===== src/rtl/tx_pkg.sv =====
`default_nettype none
// =============================================================================
// Module      : tx_pkg
// Description : Shared FSM state encoding and frame constants for uio_byte_tx.
// Revision    : 1.0 - initial release
// =============================================================================
package tx_pkg;

    localparam int FRAME_BITS = 10;
    localparam int DATA_W     = 8;

    typedef enum logic [1:0] {
        IDLE  = 2'd0,
        START = 2'd1,
        DATA  = 2'd2,
        STOP  = 2'd3
    } tx_state_e;

endpackage
`default_nettype wire


===== src/rtl/byte_fifo.sv =====
`default_nettype none
// =============================================================================
// Module      : byte_fifo
// Description : Synchronous byte FIFO; full/empty derived from a level counter.
// Revision    : 1.0 - initial release
// =============================================================================
module byte_fifo
    import tx_pkg::*;
#(
    parameter int FIFO_DEPTH = 4
) (
    input  logic                          clk,
    input  logic                          rst,
    input  logic                          push_i,
    input  logic [DATA_W-1:0]             push_data_i,
    input  logic                          pop_i,
    output logic [DATA_W-1:0]             head_o,
    output logic [$clog2(FIFO_DEPTH):0]   level_o,
    output logic                          ready_o
);

    localparam int PTR_W = $clog2(FIFO_DEPTH);
    localparam int LVL_W = PTR_W + 1;

    logic [DATA_W-1:0] mem_q [FIFO_DEPTH];
    logic [PTR_W-1:0]  wr_ptr_q;
    logic [PTR_W-1:0]  rd_ptr_q;
    logic [LVL_W-1:0]  level_q;
    logic [LVL_W-1:0]  level_d;
    logic              ready_q;
    logic              w_push;
    logic              w_pop;

    // Ready is the registered view of the level, so a full FIFO refuses even while popping.
    assign w_push = push_i & ready_q;
    assign w_pop  = pop_i & (level_q != '0);

    always_comb begin
        level_d = level_q;
        case ({w_push, w_pop})
            2'b10:   level_d = level_q + 1'b1;
            2'b01:   level_d = level_q - 1'b1;
            default: level_d = level_q;
        endcase
    end

    always_ff @(posedge clk) begin
        if (rst) begin
            wr_ptr_q <= '0;
            rd_ptr_q <= '0;
            level_q  <= '0;
            ready_q  <= 1'b0;
        end else begin
            if (w_push) wr_ptr_q <= wr_ptr_q + 1'b1;
            if (w_pop)  rd_ptr_q <= rd_ptr_q + 1'b1;
            level_q <= level_d;
            ready_q <= (level_d != LVL_W'(FIFO_DEPTH));
        end
    end

    always_ff @(posedge clk) begin
        if (w_push) mem_q[wr_ptr_q] <= push_data_i;
    end

    assign head_o  = mem_q[rd_ptr_q];
    assign level_o = level_q;
    assign ready_o = ready_q;

endmodule
`default_nettype wire


===== src/rtl/uio_byte_tx.sv =====
`default_nettype none
// =============================================================================
// Module      : uio_byte_tx
// Description : FIFO-buffered 8N1 serial transmitter driving one uio pad.
// Revision    : 1.0 - initial release
// =============================================================================
module uio_byte_tx #(
    parameter int CLK_DIV    = 16,
    parameter int FIFO_DEPTH = 4,
    parameter int DATA_W     = 8
) (
    input  logic                          clk,
    input  logic                          rst,
    input  logic [DATA_W-1:0]             in_data,
    input  logic                          in_valid,
    output logic                          in_ready,
    output logic                          tx,
    output logic                          tx_oe,
    output logic                          busy,
    output logic [$clog2(FIFO_DEPTH):0]   fifo_level
);

    import tx_pkg::*;

    localparam int DIV_W = $clog2(CLK_DIV);
    localparam int BIT_W = $clog2(DATA_W);

    tx_state_e          state_q;
    logic [DIV_W-1:0]   div_q;
    logic [BIT_W-1:0]   bit_q;
    logic [DATA_W-1:0]  shift_q;
    logic               tx_q;
    logic               oe_q;
    logic               busy_q;

    logic [DATA_W-1:0]  w_head;
    logic               w_has_data;
    logic               w_bit_end;
    logic               w_pop;

    assign w_has_data = (fifo_level != '0);
    assign w_bit_end  = (div_q == DIV_W'(CLK_DIV - 1));
    // Head is consumed when leaving IDLE, or at the end of a stop bit for a gapless next frame.
    assign w_pop      = w_has_data & ((state_q == IDLE) | ((state_q == STOP) & w_bit_end));

    byte_fifo #(
        .FIFO_DEPTH (FIFO_DEPTH)
    ) u_fifo (
        .clk         (clk),
        .rst         (rst),
        .push_i      (in_valid),
        .push_data_i (in_data),
        .pop_i       (w_pop),
        .head_o      (w_head),
        .level_o     (fifo_level),
        .ready_o     (in_ready)
    );

    always_ff @(posedge clk) begin
        if (rst) begin
            state_q <= IDLE;
            div_q   <= '0;
            bit_q   <= '0;
            shift_q <= '0;
            tx_q    <= 1'b1;
            oe_q    <= 1'b0;
            busy_q  <= 1'b0;
        end else begin
            oe_q  <= 1'b1;
            div_q <= div_q + 1'b1;
            case (state_q)
                IDLE: begin
                    tx_q  <= 1'b1;
                    div_q <= '0;
                    if (w_has_data) begin
                        shift_q <= w_head;
                        state_q <= START;
                        tx_q    <= 1'b0;
                        busy_q  <= 1'b1;
                    end
                end
                START: begin
                    if (w_bit_end) begin
                        state_q <= DATA;
                        tx_q    <= shift_q[0];
                        bit_q   <= '0;
                        div_q   <= '0;
                    end
                end
                DATA: begin
                    if (w_bit_end) begin
                        div_q <= '0;
                        if (bit_q == BIT_W'(DATA_W - 1)) begin
                            state_q <= STOP;
                            tx_q    <= 1'b1;
                        end else begin
                            shift_q <= shift_q >> 1;
                            tx_q    <= shift_q[1];
                            bit_q   <= bit_q + 1'b1;
                        end
                    end
                end
                STOP: begin
                    if (w_bit_end) begin
                        div_q <= '0;
                        if (w_has_data) begin
                            shift_q <= w_head;
                            state_q <= START;
                            tx_q    <= 1'b0;
                        end else begin
                            state_q <= IDLE;
                            busy_q  <= 1'b0;
                        end
                    end
                end
                default: begin
                    state_q <= IDLE;
                    tx_q    <= 1'b1;
                    busy_q  <= 1'b0;
                end
            endcase
        end
    end

    assign tx    = tx_q;
    assign tx_oe = oe_q;
    assign busy  = busy_q;

endmodule
`default_nettype wire


===== config.mk =====
export PLATFORM = asap7
export DESIGN_NAME = uio_byte_tx
export DESIGN_NICKNAME = d
export VERILOG_FILES = /design/src/rtl/tx_pkg.sv /design/src/rtl/byte_fifo.sv /design/src/rtl/uio_byte_tx.sv
export SDC_FILE = /design/constraint.sdc
export NUM_CORES = 1
export LEC_CHECK = 0
export ABC_CLOCK_PERIOD_IN_PS = 280
export BUFFER_PORTS_ARGS = -buffer_cell BUFx2_ASAP7_75t_R
export CAP_MARGIN = 20
export CORE_ASPECT_RATIO = 0.9
export CORE_UTILIZATION = 45
export CORNER = BC
export DETAILED_ROUTE_END_ITERATION = 12
export GPL_ROUTABILITY_DRIVEN = 0
export MAX_ROUTING_LAYER = M5
export SLEW_MARGIN = 20
export SYNTH_ARGS = -nofsm -noshare
export SYNTH_HDL_FRONTEND = slang
export SYNTH_SLANG_ARGS = --single-unit

===== constraint.sdc =====
# times in ps, capacitances in fF
create_clock -name clk -period 280 [get_ports clk]
set_clock_uncertainty 5 [all_clocks]
set_input_delay 28 -clock clk [delete_from_list [all_inputs] [get_ports clk]]
set_output_delay 28 -clock clk [all_outputs]
set_load 1 [all_outputs]

==> flow_summary.json, run 1 <==
{
  "p_comb_share_pct": 37.7,
  "hold_depth": 3,
  "fp.coreArea_um2": 94.7,
  "internal_power_uw": 883,
  "yosys_warnings": 1,
  "endpoint_kind": "flop",
  "numCtsBuffers": 9,
  "synthToLayoutAreaGrowth_pct": 10.3,
  "hp-class": "in2reg",
  "die_h_um": 11.3,
  "syn-num-nets": 343,
  "timing.rr.start": "state_q[0]",
  "clkLatencyLatePin_ps": 48,
  "cts_tree": "built",
  "drv_slew": 0,
  "pwr-share-seq_pct": 41.9,
  "multiInputGateArea_um2": 21.6,
  "dpl.hpwl_um": 451,
  "cp_max_fo": 16,
  "setup_viol": 0,
  "yosysTopAreaCell": "DFFHQNx1",
  "clkTransAtPathRegs_ps": 28,
  "floorplan.initialDensity_pct": 45.8,
  "grt_pass1_vias": 2542,
  "num_vias": 2718,
  "dr.pass1.iters": 4,
  "synth-main-ff-cell": "DFFHQNx1",
  "required_ps": 321,
  "leakagePower_nw": 29.9,
  "antennaDiodeCount": 0,
  "rr_worst_depth": 5,
  "placed_cells": 403,
  "grt_usage_pct": 8.36,
  "startpoint_type": "flop",
  "vias_per_cell": 6.31,
  "syn_inst": 332,
  "io_pins": 18,
  "dieArea_um2": 140,
  "criticalPathCategory": "reg2reg",
  "drive_above_1_share_pct": 37.5,
  "final_nets": 369,
  "period_needed_ps": 221,
  "ys_types": 34,
  "cp-endpoint": "shift_q[7]",
  "design_area_um2": 47.8,
  "avgSynthCellArea_um2": 0.131,
  "rows": 34,
  "setup.worst_path.start": "state_q[0]",
  "grt_max_degree": 28,
  "wl_per_cell_um": 1.57,
  "cts_setup_buffers": 0,
  "synthTopCellsByArea": "DFFHQNx1 (42%), NAND2x1 (9.7%), OA21x2 (8.9%)",
  "slew-limit-headroom_pct": 61.9,
  "clockBufferDepth": 2,
  "swShare_pct": 32.6,
  "reg2reg_slack_ps": 59,
  "worst_pin_slew_ps": 122,
  "cp.arrival_ps": 262,
  "dr.first_iter.drc_count": 25,
  "grt_pass1_wl_um": 1140,
  "dpl_cell_area_um2": 45.2,
  "n_fill_cell": 521,
  "route.detailed.drc": 0,
  "final_cells": 431,
  "yosys.area.top_type_share_pct": 41.7,
  "synth_most_common_cell": "DFFHQNx1",
  "power_frac_clock_pct": 20.4,
  "ys_seq_area_share_pct": 41.7,
  "rsz0062_at_grt": "false",
  "place.port_buffers": 17,
  "max_freq_ghz": 4.53,
  "gr-total-overflow": 0,
  "synth_area_um2": 43.4,
  "cts_max_level": 3,
  "min_period_over_period_pct": 78.8,
  "cts_root_buf": "BUFx2",
  "finalHoldViolations": 0,
  "cap_viol_max_count": 0,
  "switchingPower_uw": 428,
  "async_reset_ff_share_pct": 0,
  "route.antenna.remaining_nets": 0,
  "drt-total-wl_um": 677,
  "tns_ps": 0,
  "ys_top_cells_by_count": "DFFHQNx1 (62), NAND2x1 (48), OA21x2 (38)",
  "r2r-end": "shift_q[7]",
  "clock-sinks": 62,
  "run_status": "completed",
  "peakVddDrop_uv": 7060,
  "p_per_area_nw_per_um2": 27400,
  "die_w_um": 12.3,
  "ys_ff_latch": 62,
  "seqCellArea_um2": 18.1
}
[cells by family after synthesis]
logic type	synth area share, %
compound gates	22.3
buf+inv	8.61
simple gates	24.0
xor+xnor	3.43
flops	41.7
[how the worst min path moves through the flow]
stage          startpoint            endpoint
2_1_floorplan         rst   u_fifo.level_o[2]
3_3_place_gp          rst   u_fifo.level_o[2]
3_5_place_dp          rst   u_fifo.level_o[2]
4_1_cts        in_data[2]  u_fifo.mem_q[0][2]
5_1_grt        in_data[7]  u_fifo.mem_q[3][7]
6_report       in_data[7]  u_fifo.mem_q[0][7]
[cells in the final DEF (no fill, tap or decap), types with 2 or more instances in the layout]
master and n:
AND2x2 7, AND3x1 9, AND4x1 3, AO21x1 13
AOI211x1 2, AOI21x1 5, BUFx2 38, BUFx3 6
DFFHQNx1 62, INVx1 37, INVx3 2, INVx5 4
NAND2x1 48, NAND3x1 2, NOR2x1 22, NOR3x1 2
OA211x2 27, OA21x2 38, OAI21x1 3, OR3x1 13
OR5x1 2, XNOR2x2 5, XOR2x1 2
[registers in the layout (all words and copies together), names as in the netlist, 2 cells and up, named ones only]
name and count:
state_q 2, u_fifo.level_o 3, bit_q 3, div_q 4, u_fifo.wr_ptr_q 2, shift_q 8, u_fifo.rd_ptr_q 2, u_fifo.mem_q 32
[critical path, stage by stage (launching register included)]
cell and delay (ps):
DFFHQNx1 59, INVx1 26, OR5x1 42, OA21x2 33, OA211x2 38, OA21x2 17
[final cells by class]
| class | instances | share of cell area (%) |
|---|---|---|
| tap | 68 | 4.15 |
| multi-input combinational | 211 | 45.1 |
| timing repair buffer | 35 | 5.52 |
| sequential | 62 | 37.8 |
| inverter | 39 | 3.72 |
| clock inverter | 5 | 0.945 |
| clock buffer | 11 | 2.77 |
[metrics by stage]
stage               hold slack, ps  worst slack [ps]  util [%]  power [mW]
CTS                           1.35              59.3      50.4        1.31
floorplan                     17.7              73.2         -        1.03
detailed placement            35.5              57.0      47.7        1.05
global route                 0.495              51.7      50.5        1.35
finish                        3.54              59.2      50.5        1.31
global placement              35.6              60.4      47.7        1.05
[power by group through the flow]
stage	Sequential, mW	Combinational, mW	Clock, mW
after global routing	0.555	0.517	0.280
after CTS	0.550	0.495	0.270
after global placement	0.564	0.487	0
final	0.550	0.494	0.267
after floorplan	0.545	0.482	0
after detailed placement	0.564	0.489	0
[per-layer routing]
metal / wire, um / up-vias / share of wire [%] / global-route usage (%)
M2: 321 / 1463 / 47 / 15.5
M4: 38 / 18 / 5.6 / 2.66
M3: 302 / 88 / 45 / 11.7
M1: - / 1149 / - / -
M5: 15 / 0 / 2.2 / 1.55
M7: 0 / - / 0 / -
M6: 0 / 0 / 0 / -
[repair_timing]
item	4_1_cts	5_1_grt
hold buffers	10	2
hold endpoints to repair	34	6
resized for setup	0	0
(Power assumes the default switching activity.)
==> inputs of run 2 (changes only) <==
Settings changed: ABC_AREA set to 1, ABC_CLOCK_PERIOD_IN_PS 280 to 190, PLACE_DENSITY set to 0.66.
Clock period 280 ps to 190 ps, I/O delays scaled along.
==> flow_summary.json, run 2 <==
{
  "run_status": "completed",
  "largestRegisters": "u_fifo.mem_q: 32 flops, shift_q: 8 flops, div_q: 4 flops",
  "power_frac_clock_pct": 20.6,
  "highest_layer": "M5",
  "place.port_buffers": 17,
  "grt_max_degree": 18,
  "rr_worst_depth": 8,
  "switchingPower_uw": 963,
  "route.detailed.drc": 0,
  "p_per_area_nw_per_um2": 49700,
  "fp.coreArea_um2": 100,
  "synthToLayoutAreaGrowth_pct": 19.2,
  "clockBufferDepth": 2,
  "die_w_um": 12.6,
  "internal_power_mw": 1.76,
  "rows": 35,
  "period_needed_ps": 187,
  "wl_m3_um": 322,
  "dpl.hpwl_um": 530,
  "swShare_pct": 35.4,
  "ys_types": 30,
  "required_ps": 223,
  "hold_ws_ps": 4.24,
  "reg2reg_slack_ps": 3,
  "yosys.area.top_type_share_pct": 39.4,
  "dr_wl_m4_um": 31,
  "dr.first_iter.drc_count": 54,
  "mostFrequentLayoutCells": "DFFHQNx1 (62), AO21x1 (44), BUFx2 (44), NOR2x1 (41), NAND2x1 (39)",
  "cap_viol_max_count": 0,
  "io_pins": 18,
  "ys_top_cells_by_count": "DFFHQNx1 (62), AO21x1 (44), NOR2x1 (41)",
  "startpoint_type": "flop",
  "synth_most_common_cell": "DFFHQNx1",
  "route.antenna.remaining_nets": 0,
  "setup.worst_path.start": "state_q[1]",
  "min_period_over_period_pct": 98.7,
  "antennaDiodeCount": 0,
  "tns_ps": 0,
  "endpoint_kind": "flop",
  "ys_ff_latch": 62,
  "cp.arrival_ps": 221,
  "hold_depth": 4,
  "avgSynthCellArea_um2": 0.130,
  "leakagePower_nw": 34.8,
  "numCtsBuffers": 9,
  "setup_ws_ps": 2.50,
  "async_reset_ff_share_pct": 0,
  "hold_path_end": "u_fifo.wr_ptr_q[1]",
  "finalHoldViolations": 0,
  "timing.rr.start": "state_q[1]",
  "pwr-share-seq_pct": 33.9,
  "p_comb_share_pct": 45.5,
  "grt_pass1_wl_um": 1240,
  "cp_max_fo": 4,
  "rsz0062_at_grt": "true",
  "synth-main-ff-cell": "DFFHQNx1",
  "drt-total-wl_um": 715,
  "wl_per_cell_um": 1.46,
  "vias_per_cell": 5.98,
  "die_h_um": 11.6,
  "worst_pin_slew_ps": 50.5,
  "clock-sinks": 62,
  "dieArea_um2": 146,
  "gr-total-overflow": 0,
  "clkTransAtPathRegs_ps": 27,
  "final_common_cell": "DFFHQNx1",
  "max_freq_ghz": 5.33,
  "place_ws_ps": 4.10,
  "floorplan.initialDensity_pct": 45.9,
  "cts_root_buf": "BUFx2",
  "num_vias": 2929,
  "largest_reg_flops": 32,
  "setup_viol": 0,
  "slew-limit-headroom_pct": 84.2,
  "criticalPathCategory": "reg2reg",
  "syn-num-nets": 363,
  "regMostFlops": "u_fifo.mem_q",
  "yosys_warnings": 1,
  "hp-class": "in2reg",
  "p_total_mw": 2.72,
  "final_nets": 426,
  "grt_usage_pct": 8.37,
  "cts_max_level": 3,
  "yosysTopAreaCell": "DFFHQNx1",
  "grt_pass1_vias": 2785,
  "peakVddDrop_uv": 12100,
  "n_fill_cell": 516,
  "m2Wirelength_um": 341,
  "syn_inst": 352,
  "r2r-end": "u_fifo.rd_ptr_q[1]",
  "synthTopCellsByArea": "DFFHQNx1 (39%), AO21x1 (8.4%), NOR2x1 (7.8%)",
  "clkLatencyLatePin_ps": 47,
  "ys_seq_area_share_pct": 39.4,
  "dr.pass1.iters": 3,
  "drive_above_1_share_pct": 34.8,
  "cts_tree": "built",
  "hp-start": "rst",
  "drv_slew": 0,
  "synth_area_um2": 45.9
}
==> run 2: changes by cell type in the layout (fill, tap and decap cells not counted), sizes merged, moves of 4 or more <==
cell | before | now
OR3 | 13 | 1
AND2 | 8 | 12
OA211 | 27 | 0
INV | 44 | 37
NOR2 | 22 | 48
BUF | 46 | 82
XNOR2 | 6 | 2
NAND2 | 48 | 44
OA21 | 38 | 28
AO21 | 14 | 45
OAI21 | 3 | 14
AOI21 | 5 | 20
==> run 2: power by group through the flow <==
stage / logic (mW) / registers (mW) / clock network, mW
global placement: 1.21 / 0.946 / 0
CTS: 1.23 / 0.924 / 0.564
detailed placement: 1.22 / 0.946 / 0
floorplan: 1.05 / 0.940 / 0
finish: 1.24 / 0.924 / 0.560
global route: 1.30 / 0.934 / 0.582
==> run 2: metal layers <==
metal / up-vias / track usage, %
M4: 27 / 1.72
M6: 0 / -
M1: 1269 / -
M7: - / -
M5: 0 / 2.08
M3: 85 / 11.2
M2: 1548 / 16.5
==> run 2: what timing repair did <==
item / 4_1_cts / 5_1_grt
gates resized for setup: 0 / 2
endpoints found under the setup margin: 0 / 4
setup buffers: 0 / 2
hold buffers: 18 / 0
hold endpoints to repair: 44 / 0
==> run 2: cell type report <==
| cell class | instances | area [um^2] | share of cell area [%] |
|---|---|---|---|
| flip-flops and latches | 62 | 18.1 | 33.0 |
| inverters | 34 | 1.60 | 2.93 |
| repair buffers | 69 | 5.82 | 10.6 |
| clock inverters | 3 | 0.248 | 0.453 |
| multi-input cells | 239 | 24.5 | 44.8 |
| clock buffers | 13 | 2.41 | 4.40 |
| well taps | 70 | 2.04 | 3.73 |
==> run 2: cells by family after synthesis <==
kind of cell | count (synthesis) | synth area share [%]
AO/OA/AOI/OAI | 111 | 25.1
XOR/XNOR | 3 | 1.08
buffers and inverters | 51 | 7.47
flip-flops | 62 | 39.4
AND/OR/NAND/NOR | 125 | 27.0
==> run 2: stage by stage <==
stage,instance area (um^2),instances,util (%)
global placement,50.4,454,50.4
finish,54.7,490,54.7
CTS,54.4,488,54.4
floorplan,45.9,352,-
global route,54.7,490,54.7
detailed placement,50.4,454,50.4
==> run 2: critical path, stage by stage, from the launching register on <==
cell and delay (ps):
DFFHQNx1 47, BUFx6f 19, XOR2x2 26, NOR2x2 13, NAND2x2 17, NOR2x2 11
NAND2x1 9, AND2x2 15, OA21x2 16
==> run 2: worst max path at each step <==
stage | to | slack (ps) | cells after the start
2_1_floorplan | flop | 1 | 8
3_3_place_gp | flop | 6 | 8
3_5_place_dp | flop | 4 | 8
4_1_cts | flop | 2 | 8
5_1_grt | u_fifo.rd_ptr_q[1] | -3 | 8
6_report | u_fifo.rd_ptr_q[1] | 3 | 8
==> inputs of run 3 (changes only) <==
==> constraint.sdc (replaced) <==
# times in ps, capacitances in fF
create_clock -name clk -period 190 [get_ports clk]
set_clock_uncertainty 5 [all_clocks]
set_input_delay 9.5 -clock clk [delete_from_list [all_inputs] [get_ports clk]]
set_output_delay 9.5 -clock clk [all_outputs]
set_load 1 [all_outputs]
==> flow_summary.json, run 3 (synthesis gave the netlist of run 2 again) <==
{
  "drv_slew": 0,
  "setup.worst_path.start": "state_q[1]",
  "crit_slowest_cell": "DFFHQNx2",
  "clkLatencyLatePin_ps": 46,
  "finalHoldViolations": 0,
  "slew-limit-headroom_pct": 79.0,
  "io_pins": 18,
  "mostFrequentLayoutCells": "DFFHQNx1 (61), BUFx2 (61), AO21x1 (44), NOR2x1 (41), NAND2x1 (40)",
  "die_h_um": 11.6,
  "slowest_delay_ps": 50,
  "cp.arrival_ps": 222,
  "startpoint_type": "flop",
  "tns_ps": 0,
  "floorplan.initialDensity_pct": 45.9,
  "internal_power_mw": 1.75,
  "cap_viol_max_count": 0,
  "setup_viol": 0,
  "criticalPathCategory": "reg2reg",
  "p_per_area_nw_per_um2": 48900,
  "hp-class": "in2reg",
  "vias_per_cell": 6.02,
  "cp_cell_sequence": "BUFx3, XOR2x2, NOR2x2, NAND2x2, NOR2x2, NAND2x1, AND2x2, OA21x2",
  "peakVddDrop_uv": 11900,
  "gr-total-overflow": 0,
  "drt-total-wl_um": 749,
  "rsz0062_at_grt": "true",
  "run_status": "completed",
  "num_vias": 3054,
  "largest_reg_flops": 32,
  "endpoint_kind": "flop",
  "dpl_cell_area_um2": 50.2,
  "setup_ws_ps": 0.104,
  "fp.coreArea_um2": 100,
  "synthToLayoutAreaGrowth_pct": 21.0,
  "clockBufferDepth": 2,
  "max_freq_ghz": 5.27,
  "final_cells": 507,
  "grt_pass1_wl_um": 1270,
  "dieArea_um2": 146,
  "cp_max_fo": 4,
  "dr.first_iter.drc_count": 36,
  "numCtsBuffers": 9,
  "required_ps": 222,
  "period_needed_ps": 190,
  "placed_cells": 453,
  "antennaDiodeCount": 0,
  "grt_usage_pct": 8.58,
  "min_period_over_period_pct": 99.9,
  "hold_ws_ps": 4.58,
  "rows": 35,
  "power_frac_clock_pct": 19.6,
  "cts_max_level": 3,
  "p_comb_share_pct": 46.4,
  "final_core_util_pct": 55.5,
  "hp-start": "rst",
  "design_area_um2": 55.5,
  "cts_tree": "built",
  "route.antenna.remaining_nets": 0,
  "p_total_mw": 2.72,
  "wl_per_cell_um": 1.48,
  "route.detailed.drc": 0,
  "die_w_um": 12.6,
  "path_common_cell": "NOR2x2",
  "leakagePower_nw": 35.0,
  "dr.pass1.iters": 2,
  "swShare_pct": 35.5,
  "place.port_buffers": 17,
  "worst_pin_slew_ps": 67.2,
  "timing.rr.start": "state_q[1]",
  "place_ws_ps": 1.94,
  "switchingPower_uw": 964,
  "largestRegisters": "u_fifo.mem_q: 32 flops, shift_q: 8 flops, div_q: 4 flops",
  "grt_max_degree": 17,
  "grt_pass1_vias": 2879,
  "regMostFlops": "u_fifo.mem_q",
  "final_nets": 443,
  "clock-sinks": 62,
  "pwr-share-seq_pct": 34.0,
  "clkTransAtPathRegs_ps": 27,
  "dpl.hpwl_um": 538,
  "cts_root_buf": "BUFx2",
  "drive_above_1_share_pct": 37.3
}
## run 3: changes by cell type in the layout (fill, tap and decap cells not counted), sizes merged
cell  change
BUF      +19
INV       -2
## run 3: final timing paths
| check | to | slack [ps] | cells after the start |
|---|---|---|---|
| worst min-delay path | tx_oe | 5 | 4 |
| worst min register to register | bit_q[2] | 37 | 1 |
| worst max register to register | u_fifo.rd_ptr_q[1] | 0.1 | 8 |
| worst max-delay path | u_fifo.rd_ptr_q[1] | 0.1 | 8 |
## run 3: what timing repair did
action / in CTS / in global routing
pin swaps: 0 / 2
hold buffers: 35 / 0
setup buffers: 0 / 3
endpoints found under the setup margin: 1 / 8
resized for setup: 0 / 1
endpoints found under the hold margin: 47 / 0
## run 3: per-layer routing
layer / track usage [%] / vias to the layer above / routed length [um]
M1: - / 1303 / -
M2: 16.0 / 1645 / 355
M3: 12.5 / 84 / 348
M4: 1.58 / 22 / 28
M5: 2.08 / 0 / 17
M6: - / 0 / 0
M7: - / - / 0
## run 3: final cells by class
| type | count | area [um^2] |
|---|---|---|
| multi-input combinational | 239 | 24.4 |
| tap | 70 | 2.04 |
| timing repair buffer | 86 | 6.88 |
| inverter | 34 | 1.60 |
| sequential | 62 | 18.1 |
| fill | 479 | 44.5 |
| clock buffer | 15 | 2.43 |
| clock inverter | 1 | 0.0729 |
## run 3: critical path, delay by kind of cell (launching register included)
family / cells / cell delay, ps
xor gates and xnor gates: 1 / 26
buffers and inverters: 1 / 18
DFF: 1 / 50
AOI/OAI and AO/OA: 1 / 17
and+or+nand+nor: 5 / 64
## run 3: power groups by stage
stage	registers, mW	logic, mW	clock network [mW]
5_1_grt	0.933	1.32	0.551
3_3_place_gp	0.946	1.20	0
3_5_place_dp	0.945	1.21	0
6_report	0.923	1.26	0.533
4_1_cts	0.924	1.25	0.534
2_1_floorplan	0.940	1.05	0
